===== src/rtl/engine_pkg.sv =====
// engine_pkg: shared constants and types for the dot-product sequencer.
// Holds lane/width constants, plane bookkeeping and the FSM state enum.
package engine_pkg;

    localparam int LANES        = 4;
    localparam int DATA_W       = 16;
    localparam int WGT_W        = 5;
    localparam int NUM_PLANES   = WGT_W;
    localparam int SIGN_PLANE   = WGT_W - 1;
    localparam int SHIFT_W      = 3;
    localparam int FLUSH_CYCLES = 2;

    typedef enum logic [2:0] {
        IDLE,
        INIT,
        ISSUE,
        FLUSH,
        RESP
    } seq_state_t;

endpackage


===== src/rtl/engine_plane_mask.sv =====
// engine_plane_mask: per-lane select of activation or zero from one weight bit.
// Ports: act/wgt packed lanes, plane index, enable; pp = masked partial products.
module engine_plane_mask #(
    parameter int LANES   = engine_pkg::LANES,
    parameter int DATA_W  = engine_pkg::DATA_W,
    parameter int WGT_W   = engine_pkg::WGT_W,
    parameter int SHIFT_W = engine_pkg::SHIFT_W
) (
    input  logic [LANES*DATA_W-1:0] act,
    input  logic [LANES*WGT_W-1:0]  wgt,
    input  logic [SHIFT_W-1:0]      plane,
    input  logic                    en,
    output logic [LANES*DATA_W-1:0] pp
);
    import engine_pkg::*;

    for (genvar j = 0; j < LANES; j++) begin : g_lane
        logic [WGT_W-1:0] w;
        logic             sel;

        assign w = wgt[j*WGT_W +: WGT_W];
        // Out-of-range plane indices select nothing.
        assign sel = en && (int'(plane) < WGT_W) && w[plane];
        assign pp[j*DATA_W +: DATA_W] =
            sel ? act[j*DATA_W +: DATA_W] : '0;
    end

endmodule


===== src/rtl/engine_dotp_sequencer.sv =====
// engine_dotp_sequencer: bit-serial operand sequencer feeding the accumulator.
// Ports: req_* request in, pp_data/shift_amount/acc_init to adder, acc_sum back, rsp_* out.
module engine_dotp_sequencer #(
    parameter int LANES  = engine_pkg::LANES,
    parameter int DATA_W = engine_pkg::DATA_W,
    parameter int WGT_W  = engine_pkg::WGT_W
) (
    input  logic                             clk,
    input  logic                             rst,
    input  logic                             req_valid,
    output logic                             req_ready,
    input  logic [LANES*DATA_W-1:0]          req_act,
    input  logic [LANES*WGT_W-1:0]           req_wgt,
    output logic [LANES*DATA_W-1:0]          pp_data,
    output logic [engine_pkg::SHIFT_W-1:0]   shift_amount,
    output logic                             acc_init,
    input  logic [DATA_W-1:0]                acc_sum,
    output logic                             rsp_valid,
    input  logic                             rsp_ready,
    output logic [DATA_W-1:0]                rsp_sum
);
    import engine_pkg::*;

    localparam logic [SHIFT_W-1:0] LAST_PLANE = SHIFT_W'(WGT_W - 1);

    seq_state_t state;
    seq_state_t state_nx;

    logic [SHIFT_W-1:0]      plane_q;
    logic                    flush_q;
    logic [LANES*DATA_W-1:0] act_q;
    logic [LANES*WGT_W-1:0]  wgt_q;
    logic [SHIFT_W-1:0]      shift_q;
    logic [DATA_W-1:0]       rsp_sum_q;
    logic                    issue_en;
    logic                    capture;
    logic                    last_plane;
    logic                    last_flush;

    assign last_plane = (plane_q == LAST_PLANE);
    assign last_flush = flush_q;

    // State register
    always_ff @(posedge clk or posedge rst) begin
        if (rst) begin
            state <= IDLE;
        end else begin
            state <= state_nx;
        end
    end

    // Next-state logic
    always_comb begin
        state_nx = state;
        unique case (state)
            IDLE:    if (req_valid) state_nx = INIT;
            INIT:    state_nx = ISSUE;
            ISSUE:   if (last_plane) state_nx = FLUSH;
            FLUSH:   if (last_flush) state_nx = RESP;
            RESP:    if (rsp_ready) state_nx = IDLE;
            default: state_nx = IDLE;
        endcase
    end

    // Output decode
    always_comb begin
        req_ready = 1'b0;
        acc_init  = 1'b0;
        issue_en  = 1'b0;
        rsp_valid = 1'b0;
        capture   = 1'b0;
        unique case (state)
            IDLE:    req_ready = 1'b1;
            INIT:    acc_init  = 1'b1;
            ISSUE:   issue_en  = 1'b1;
            FLUSH:   capture   = last_flush;
            RESP:    rsp_valid = 1'b1;
            default: req_ready = 1'b0;
        endcase
    end

    // Operand capture, plane/flush counters, delayed shift, result register
    always_ff @(posedge clk or posedge rst) begin
        if (rst) begin
            act_q     <= '0;
            wgt_q     <= '0;
            plane_q   <= '0;
            flush_q   <= 1'b0;
            shift_q   <= '0;
            rsp_sum_q <= '0;
        end else begin
            if (req_ready && req_valid) begin
                act_q <= req_act;
                wgt_q <= req_wgt;
            end
            if (issue_en && !last_plane) begin
                plane_q <= plane_q + SHIFT_W'(1);
            end else begin
                plane_q <= '0;
            end
            flush_q <= (state == FLUSH) && !flush_q;
            // The adder registers data one cycle before shifting it.
            shift_q <= issue_en ? plane_q : '0;
            if (capture) begin
                rsp_sum_q <= acc_sum;
            end
        end
    end

    engine_plane_mask #(
        .LANES   (LANES),
        .DATA_W  (DATA_W),
        .WGT_W   (WGT_W),
        .SHIFT_W (SHIFT_W)
    ) u_mask (
        .act   (act_q),
        .wgt   (wgt_q),
        .plane (plane_q),
        .en    (issue_en),
        .pp    (pp_data)
    );

    assign shift_amount = shift_q;
    assign rsp_sum      = rsp_sum_q;

endmodule


===== config.mk =====
export PLATFORM = ihp-sg13g2
export DESIGN_NAME = engine_dotp_sequencer
export DESIGN_NICKNAME = d
export VERILOG_FILES = /design/src/rtl/engine_pkg.sv /design/src/rtl/engine_plane_mask.sv /design/src/rtl/engine_dotp_sequencer.sv
export SDC_FILE = /design/constraint.sdc
export NUM_CORES = 1
export LEC_CHECK = 0
export ABC_CLOCK_PERIOD_IN_PS = 2910
export BUFFER_PORTS_ARGS = -buffer_cell sg13g2_buf_1
export CORE_UTILIZATION = 40
export CTS_CLUSTER_SIZE = 8
export DETAILED_ROUTE_END_ITERATION = 10
export HOLD_SLACK_MARGIN = 0.03
export PLACE_DENSITY = 0.67
export SYNTH_ARGS = -nofsm -noshare
export SYNTH_HDL_FRONTEND = slang
export SYNTH_SLANG_ARGS = --single-unit

===== constraint.sdc =====
create_clock -name clk -period 2.91 [get_ports clk]
set_input_delay 0.1455 -clock clk [delete_from_list [all_inputs] [get_ports clk]]
set_output_delay 0.1455 -clock clk [all_outputs]
set_load 0.005 [all_outputs]

==> metrics.md, run 1 <==
| Metric | Value |
|---|---|
| HPWL Detailed | `14.04 mm` |
| Clock share of power | `between 20% and 30%` |
| Cells after Synth | `352` |
| Vias in the first global route | `about 3,800` |
| Outcome | `finished, violations left` |
| Layout cell share with drive strength beyond 1 | `3.338%` |
| Post-Syn Nets | `approximately 460` |
| WL per Instance | `approximately 28 um` |
| Iteration-0 DRC Markers | `~110` |
| Critical path launch point type | `flop` |
| Setup violators final | `0` |
| Min-Delay Path Class | `input pin to flop` |
| Comb pwr share | `between 20% and 30%` |
| Ant diodes | `0` |
| Worst vdd ir | `roughly 4.4 mV` |
| CP Capture Type | `primary output` |
| Routed Antenna Nets | `0` |
| Post-route insts no fill | `between 600 and 700` |
| Flops & latches, synth | `between 100 and 150` |
| Hold Violations, Final | `0` |
| Initial Util | `between 40% and 50%` |
| Cells along the critical path | `buf_1 > o21ai_1 > nand3_1 > a21oi_2 > buf_1 > buf_1 > and2_1 > buf_1` |
| Sequential area share after synthesis | `about three fifths` |
| R2R setup slack | `approximately 1.4 ns` |
| Tapcells | `0` |
| Drt first pass iters | `4` |
| Remaining global-route overflow | `0` |
| Via Count | `between 3,000 and 4,000` |
| Crit path DAT | `1.75 ns` |
| GP Congestion | `roughly 0.53` |
| Area Growth Syn to Fin | `38.82%` |
| Core Region | `approximately 21,000 um^2` |
| Slew headroom | `90.20%` |
| Die width | `182.5 um` |
| Final Max Slew Viols | `0` |
| Die ar. | `33,300 um^2` |
| Largest net degree at the start of global routing | `17` |
| Drc violations | `0` |
| Initial antenna violation count | `0` |
| Leakage | `roughly 670 nW` |
| Post-layout nets | `approximately 760` |
| FMAX | `about 530 MHz` |
| Max-fanout violation count | `1` |
| CTS tree | `built` |
| Drt via density | `approximately 5.3` |
| Setup TNS Final | `0 ns` |
| Clock Latency Late Sink | `approximately 0.30 ns` |
| Distinct cells, synth | `22` |
| Maximum fanout along the worst path | `8` |
| Placed Instances | `565` |
| Int Power | `just under 0.005 W` |
| Critical path data required time | `2.76 ns` |
| Minimum clock period | `between 1.5 and 2 ns` |
| Post-route clock period utilization | `roughly two thirds` |
| Cts bufs inserted | `17` |
| Violated checks | `max-fanout violations` |
| CTS sink cnt | `110` |
| Num rows | `38` |
| Sequential Power Share | `between 50% and 60%` |
| Synth Cell Area | `about 8700 um^2` |
| NetSw | `around 0.0013 W` |
| Slew of the pin with the lowest slew margin | `0.2458 ns` |
| Max cap viols | `0` |
| Total GRT Usage | `under 10%` |
| Buffers on Ports | `around 190` |
| H-tree Lvls | `4` |
| Synth warnings | `1` |
| First-pass GRT wire length | `approximately 27 mm` |
| Sw Ratio | `21.41%` |
| Die H | `between 150 and 200 um` |
| Type of the worst setup path | `flop to primary output` |
| Cell mode on critical path | `buf_1` |
| Final Skew | `roughly 0.011 ns` |
| Detailed Route WL | `about 18 mm` |
| IO Count | `190` |
| Pwr Total | `around 0.0061 W` |
| Clock tree buffer depth | `2` |
| Syn Area/Cell | `approximately 25 um^2` |
| RSZ-0062 raised after global routing | `false` |
| Root Driver | `buf_8` |
| Resize count post-CTS | `0` |
| Fin util | `a little under three fifths` |
| CP max stage delay | `~0.24 ns` |
| Worst path slowest cell | `nand3_1` |
| CTS clk-pin slew, worst paths | `around 0.030 ns` |
| PwrDens | `507.6 nW/um^2` |
-- cells in the mapped netlist --
master	count	area (um^2)
nand3_1	4	36.29
a21o_1	3	38.10
nor2b_1	8	72.58
buf_2	2	18.14
nor3_1	5	45.36
and2_1	68	616.9
dfrbpq_1	110	5389
o21ai_1	2	18.14
buf_4	1	14.52
xnor2_1	1	14.52
buf_1	9	65.32
nor2_1	5	36.29
a21oi_2	4	58.06
nor2_2	1	10.89
mux2_1	108	1960
and3_1	1	12.70
a21oi_1	1	9.072
inv_1	4	21.77
nand2_1	5	36.29
a22oi_1	4	43.39
buf_16	2	90.72
buf_8	4	94.35
-- cells in the final DEF, fill, tap and decap left out --
| cell type | instances |
|---|---|
| buf_8 | 1 |
| nand3_1 | 4 |
| buf_16 | 16 |
| mux2_1 | 108 |
| and3_1 | 1 |
| dfrbpq_1 | 110 |
| a21o_1 | 3 |
| nor2b_1 | 8 |
| nor2_1 | 5 |
| a21oi_1 | 1 |
| a21oi_2 | 4 |
| dlygate4sd3_1 | 75 |
| a22oi_1 | 4 |
| nor2_2 | 1 |
| xnor2_1 | 1 |
| buf_1 | 231 |
| and2_1 | 68 |
| inv_1 | 6 |
| nand2_1 | 5 |
| nor3_1 | 5 |
| o21ai_1 | 2 |
-- critical path, delay by kind of cell (launching register included) --
family,cells,cell delay (ns)
flip-flops,1,0.23
buffers and inverters,4,0.61
AND/OR/NAND/NOR,2,0.36
AO/OA/AOI/OAI,2,0.26
-- cell type report --
cell class	count	area, um^2
Multi-Input combinational cell	220	3008
Fill cell	1061	9018
Clock buffer	17	749.3
Inverter	4	21.77
Timing Repair Buffer	306	2901
Clock inverter	2	10.89
Sequential cell	110	5389
-- stage by stage --
step / hold WS (ns) / area, um^2 / worst slack [ns]
floorplan: 0.2511 / 8702 / 0.6681
global placement: 0.2681 / 10100 / 1.371
detailed placement: 0.2846 / 10100 / 1.310
CTS: 0.03029 / 11660 / 0.9837
global route: 0.03165 / 12080 / 0.8386
finish: 0.04168 / 12080 / 1.012
-- registers in the layout, summed over array words and instances (netlist names) --
register      cells
wgt_q            20
act_q            64
shift_amount      3
state             3
flush_q           1
rsp_sum          16
plane_q           3
-- layer usage --
layer / vias to the layer above / share of wire, % / track usage [%] / routed length, um
Metal5: - / 0 / 0 / 0
Metal4: 0 / 1.1 / 0 / 197
Metal3: 28 / 43 / 11.13 / 7813
Metal2: 1538 / 56 / 18.45 / 10150
Metal1: 1906 / - / - / -
-- power by group through the flow --
| stage | combinational, W | clock [W] | sequential (W) |
|---|---|---|---|
| 2_1_floorplan | 0.00115 | 0 | 0.00326 |
| 3_3_place_gp | 0.00153 | 0 | 0.00331 |
| 3_5_place_dp | 0.00156 | 0 | 0.00332 |
| 4_1_cts | 0.00161 | 0.00127 | 0.00331 |
| 5_1_grt | 0.00178 | 0.00132 | 0.00336 |
| 6_report | 0.00160 | 0.00124 | 0.00330 |
-- kinds of logic after synthesis --
| family | synth area share (%) |
|---|---|
| multiplexers | 22.52 |
| flip-flops | 61.93 |
| AND/OR/NAND/NOR | 9.967 |
| AO/OA/AOI/OAI | 1.917 |
| buffers and inverters | 3.503 |
| XOR/XNOR | 0.1668 |
-- what timing repair did --
item,in CTS,in global routing
setup buffers,0,0
hold buffers,49,26
hold endpoints to repair,49,26
-- worst paths after layout --
path / start / end / cells past startpoint
min: acc_sum[6] / rsp_sum[6] / 2
max: plane_q[0] / pp_data[8] / 8
min in group asynchronous: rst / act_q[3] / 2
max in group asynchronous: rst / act_q[43] / 5
min reg2reg: flush_q / flush_q / 1
max reg2reg: state[0] / act_q[5] / 6
Power figures use the tool's default switching activity.
==> run 2: changes to the inputs <==
ABC_AREA = 1   (was default)
ABC_CLOCK_PERIOD_IN_PS = 1700   (was 2910)
PLACE_DENSITY = 0.68   (was 0.67)
clock period = 1.7 ns   (was 2.91 ns; I/O delays follow)
==> run 2 against run 1 <==
  * Highest routed layer unchanged
  * Largest cell class unchanged
  * Register-to-register slack worse by 1.0 ns
  * Power up 79%
  * Combinational power grew 120%
  * Clock skew decreased by 0.0058 ns
  * The flow still finishes with violations (max-fanout violations)
  * Worst setup slack worse by 0.86 ns
  * Area after synthesis rose by 15%
  * Critical path type unchanged
  * Non-clock buffer count is 62 higher
  * Global-route usage up 1.0 points
  * Worst hold slack improved by 0.019 ns
  * Sequential share of layout area is 4.7 points lower
==> metrics.md, run 2 <==
| Metric | Value |
|---|---|
| Flops & latches, synth | `110` |
| Root Driver | `buf_8` |
| Die H | `193.0 um` |
| Buffers on Ports | `roughly 190` |
| Top cell type's share of synthesized area | `53.94%` |
| Post-layout nets | `a little under 1,000` |
| Top cells by count, synth | `dfrbpq_1 (110), inv_1 (70), nor2_1 (66)` |
| Violated checks | `max-fanout violations` |
| FMAX | `646.3 MHz` |
| PwrDens | `just over 800 nW/um^2` |
| Final Skew | `between 0.004 and 0.005 ns` |
| HPWL Detailed | `roughly 17 mm` |
| Leakage | `~800 nW` |
| Setup violators final | `0` |
| Via Count | `4,653` |
| CTS sink cnt | `110` |
| Post-Syn Nets | `between 600 and 700` |
| Distinct cells, synth | `23` |
| Largest net degree at the start of global routing | `17` |
| Crit path DAT | `about 1.5 ns` |
| Min-Delay Path Class | `input pin to flop` |
| WL per Instance | `roughly 26 um` |
| Post-synth top flop | `dfrbpq_1` |
| Slew headroom | `86.79%` |
| Max FFs per register | `64` |
| Clock tree buffer depth | `2` |
| Critical path data required time | `between 1.5 and 2 ns` |
| GP Congestion | `0.5813` |
| Synth Cell Area | `about 10000 um^2` |
| Setup ws final | `0.1527 ns` |
| Area Growth Syn to Fin | `35.31%` |
| Post-route cell area | `about 14,000 um^2` |
| Sequential area share after synthesis | `a little over half` |
| Drt via density | `roughly 5.3` |
| Setup TNS Final | `0 ns` |
| Layout cell share with drive strength beyond 1 | `12.64%` |
| Num rows | `between 40 and 50` |
| Ant diodes | `0` |
| First-pass GRT wire length | `between 30 and 40 mm` |
| Total GRT Usage | `about 8%` |
| Hold Violations, Final | `0` |
| Outcome | `finished, violations left` |
| Type of the worst setup path | `flop to primary output` |
| Synth top area cells | `dfrbpq_1 (54%), nor3_2 (8.0%), mux2_1 (6.5%), a21oi_1 (5.9%), buf_8 (5.7%)` |
| Post-DP Area | `11,050 um^2` |
| Most frequent cells in the layout | `buf_1 (245), dfrbpq_1 (110), dlygate4sd3_1 (102)` |
| Initial antenna violation count | `0` |
| IO Count | `190` |
| CTS tree | `built` |
| Maximum fanout along the worst path | `8` |
| Drc violations | `0` |
| Vias in the first global route | `about 5,000` |
| Die ar. | `roughly 37,000 um^2` |
| Most common cell after layout, fill and taps aside | `buf_1` |
| Routed Antenna Nets | `0` |
| Pwr Total | `between 0.01 and 0.015 W` |
| Most frequent cell after synthesis | `dfrbpq_1` |
| Cts bufs inserted | `17` |
| H-tree Lvls | `4` |
| Max cap viols | `0` |
| Initial Util | `40.94%` |
| CTS clk-pin slew, worst paths | `about 0.030 ns` |
| Hold WS | `between 0.06 and 0.07 ns` |
| RSZ-0062 raised after global routing | `false` |
| CP Capture Type | `primary output` |
| Die width | `193.0 um` |
| Max-fanout violation count | `1` |
| Tapcells | `0` |
| Final Max Slew Viols | `0` |
| Remaining global-route overflow | `0` |
| Core Region | `24,400 um^2` |
| Drt first pass iters | `4` |
| Post-route clock period utilization | `between 90 and 100%` |
| DP Worst Slack | `~0.31 ns` |
| Iteration-0 DRC Markers | `approximately 230` |
| Fill cells | `around 1,300` |
| Cells after Synth | `between 500 and 600` |
| Syn Area/Cell | `19.21 um^2` |
| Minimum clock period | `1.547 ns` |
| Leading area contributor after synthesis | `dfrbpq_1` |
| Slew of the pin with the lowest slew margin | `approximately 0.33 ns` |
| Detailed Route WL | `~23 mm` |
| Critical path launch point type | `flop` |
| Synth warnings | `1` |
| Reg with most FFs | `act_q` |
| Clock Latency Late Sink | `0.30 ns` |
| Worst vdd ir | `9.107 mV` |
run 2: critical path, stage by stage, from the launching register on:
cell	delay, ns
dfrbpq_1	0.26
buf_1	0.15
nand3_1	0.10
nand2_1	0.06
nor2_1	0.04
nor2b_1	0.08
nor2b_2	0.12
buf_2	0.12
nor3_1	0.12
buf_1	0.12
run 2: final cells by class:
type | count | area (um^2) | area share [%]
Clock inverter | 2 | 10.89 | 0.08054
Timing Repair Buffer | 368 | 3656 | 27.05
Multi-Input combinational cell | 299 | 3297 | 24.39
Clock buffer | 17 | 749.3 | 5.544
Sequential cell | 110 | 5389 | 39.87
Inverter | 74 | 415.5 | 3.074
run 2: metrics by stage:
stage                     util [%]  std cells
after CTS                    55.24        870
after global placement       45.29        749
after global routing         55.40        870
final                        55.40        870
after floorplan                  -        520
after detailed placement     45.29        749
run 2: worst paths after layout:
path / startpoint / endpoint / slack (ns) / cells past startpoint
setup reg to reg: state[2] / act_q[40] / 0.35 / 6
hold / removal: req_valid / state[1] / 0.06 / 4
hold reg to reg: act_q[63] / act_q[63] / 0.29 / 2
setup / recovery: plane_q[1] / pp_data[17] / 0.15 / 9
min in group asynchronous: rst / act_q[47] / 0.41 / 3
max in group asynchronous: rst / act_q[34] / 0.75 / 6
run 2: logic make-up (layout without fill, tap and decap cells):
kind of cell / count (synthesis) / after routing / synth area share (%)
muxes: 36 / 36 / 6.538
AOI/OAI and AO/OA: 67 / 67 / 6.084
xor gates and xnor gates: 1 / 1 / 0.1453
DFF: 110 / 110 / 53.94
buffers and inverters: 111 / 461 / 13.24
and+or+nand+nor: 195 / 195 / 20.05
run 2: routing by layer:
layer	vias up	share of wire, %	global-route usage, %	wire length [um]
Metal1	2469	-	-	-
Metal3	106	41	12.23	9281
Metal2	2078	56	21.31	12740
Metal5	-	0	0	0
Metal4	0	2.9	0.1918	656
run 2: what timing repair did:
action | in CTS | in global routing
endpoints found under the setup margin | 11 | 46
pin swaps | 0 | 1
hold buffers | 102 | 0
endpoints found under the hold margin | 102 | 0
gates resized for setup | 1 | 10
setup buffers | 0 | 1
run 2: power breakdown:
part / internal (W) / total, W / switching [W]
logic: 0.00147 / 0.00347 / 0.00200
clock network: 0.00141 / 0.00211 / 0.000701
registers: 0.00505 / 0.00536 / 0.000311
total: 0.00793 / 0.0109 / 0.00301
==> run 3: changes to the inputs <==
RECOVER_POWER = 100   (was default)
==> run 3 against run 2 <==
  * Critical endpoint unchanged
  * Power decreased by 2.3%
  * Sequential power about the same
  * Count of clock-buffer cells in the layout did not move
  * Highest routed layer unchanged
  * Non-clock buffer count is the same
  * Maximum frequency grew 0.34%
  * The run still ends with max-fanout violations unresolved
  * Final cell count unchanged
  * First-iteration DRC count is 11% lower
  * Critical path type unchanged
==> metrics.md, run 3 (same netlist as run 2, synthesis figures left out) <==
| Metric | Value |
|---|---|
| FMAX | `648.5 MHz` |
| Min-Delay Path Class | `input pin to flop` |
| Setup TNS Final | `0 ns` |
| Buffers on Ports | `approximately 190` |
| Hold Violations, Final | `0` |
| Initial antenna violation count | `0` |
| Top layer used by detailed routing | `Metal4` |
| Clock tree buffer depth | `2` |
| Crit path DAT | `between 1 and 1.5 ns` |
| WL Metal4 | `about 540 um` |
| CTS sink cnt | `110` |
| CP Capture Type | `primary output` |
| Area Growth Syn to Fin | `32.06%` |
| Detailed Route WL | `roughly 23 mm` |
| IO Count | `190` |
| HPWL Detailed | `between 15 and 20 mm` |
| CTS clk-pin slew, worst paths | `roughly 0.030 ns` |
| Routed Antenna Nets | `0` |
| Slew headroom | `86.89%` |
| Post-layout nets | `slightly below 1,000` |
| Core Region | `between 20,000 and 25,000 um^2` |
| Reg with most FFs | `act_q` |
| Post-DP Area | `about 11,000 um^2` |
| Drt via density | `between 5 and 6` |
| Leakage | `slightly above 800 nW` |
| Type of the worst setup path | `flop to primary output` |
| Max cap viols | `0` |
| Drt first pass iters | `4` |
| Post-route cell area | `approximately 13,000 um^2` |
| Max-fanout violation count | `1` |
| Placed Instances | `roughly 750` |
| Setup violators final | `0` |
| Outcome | `finished, violations left` |
| Post-route insts no fill | `870` |
| Initial Util | `40.94%` |
| Total GRT Usage | `between 8 and 9%` |
| Root Driver | `buf_8` |
| Most frequent cells in the layout | `buf_1 (257), dfrbpq_1 (110), dlygate4sd3_1 (102)` |
| Maximum fanout along the worst path | `8` |
| Final Max Slew Viols | `0` |
| Hold WS | `between 0.06 and 0.07 ns` |
| H-tree Lvls | `4` |
| WL per Instance | `approximately 26 um` |
| Die width | `193.0 um` |
| Critical path launch point type | `flop` |
| Metal3 wire length | `between 9 and 10 mm` |
| Fin util | `a little over half` |
| Die ar. | `approximately 37,000 um^2` |
| GP Congestion | `0.5813` |
| RSZ-0062 raised after global routing | `false` |
| Violated checks | `max-fanout violations` |
| Max FFs per register | `64` |
| Worst vdd ir | `roughly 9 mV` |
| Via Count | `~4,700` |
| Critical path data required time | `roughly 1.6 ns` |
| Post-route clock period utilization | `approximately nine tenths` |
| Remaining global-route overflow | `0` |
| PwrDens | `810.7 nW/um^2` |
| Ant diodes | `0` |
| Final Skew | `0.005078 ns` |
| First-pass GRT wire length | `34.54 mm` |
| Largest net degree at the start of global routing | `17` |
| Cts bufs inserted | `17` |
| Vias in the first global route | `5,017` |
| Clock Latency Late Sink | `0.30 ns` |
| Minimum clock period | `1.542 ns` |
| Num rows | `between 40 and 50` |
| Tapcells | `0` |
| Iteration-0 DRC Markers | `207` |
| Drc violations | `0` |
| CTS tree | `built` |
| Slew of the pin with the lowest slew margin | `approximately 0.33 ns` |
| Layout cell share with drive strength beyond 1 | `under 10%` |
| Most common cell after layout, fill and taps aside | `buf_1` |
| Die H | `slightly below 200 um` |
| Wl on Metal2 | `about 13 mm` |
-- run 3: final cells by class --
cell class,instances,area [um^2]
fill,1298,11210
sequential,110,5389
timing repair buffer,368,3618
multi-input combinational,299,3014
clock buffer,17,749.3
inverter,74,411.9
clock inverter,2,10.89
-- run 3: metrics by stage --
step           setup slack (ns)  total power [W]
2_1_floorplan            0.4437         0.008148
3_3_place_gp             0.3580         0.008548
3_5_place_dp             0.3141         0.008672
4_1_cts                0.004783          0.01097
5_1_grt                0.001022          0.01128
6_report                 0.1579          0.01070
-- run 3: final timing paths --
kind	startpoint	slack, ns	cells past startpoint	to
min reg2reg	act_q[63]	0.29	2	act_q[63]
max	plane_q[1]	0.16	9	pp_data[17]
min in group asynchronous	rst	0.45	3	act_q[47]
min	req_valid	0.06	4	state[1]
max in group asynchronous	rst	0.58	6	act_q[34]
max reg2reg	state[2]	0.22	6	act_q[47]
-- run 3: where the power goes --
group	total (W)	switching [W]	internal, W
Combinational	0.00322	0.00184	0.00138
Clock	0.00211	0.000702	0.00141
Sequential	0.00536	0.000306	0.00505
-- run 3: worst max-delay path, stage by stage (launching register included) --
cell and delay [ns]:
dfrbpq_1 0.26, buf_1 0.15, nand3_1 0.11, nand2_1 0.06
nor2_1 0.04, nor2b_1 0.08, nor2b_2 0.11, buf_2 0.12
nor3_1 0.12, buf_1 0.12
-- run 3: layer usage --
layer / vias up / global-route usage [%]
Metal1: 2471 / -
Metal2: 2103 / 21.31
Metal4: 0 / 0.1918
Metal3: 80 / 12.23
Metal5: - / 0
-- run 3: repair_timing --
| item | 4_1_cts | 5_1_grt |
|---|---|---|
| endpoints found under the setup margin | 11 | 46 |
| endpoints found under the hold margin | 102 | 0 |
| hold buffers | 102 | 0 |
| setup buffers | 0 | 1 |
| resized for setup | 1 | 10 |
| pin swaps | 0 | 1 |
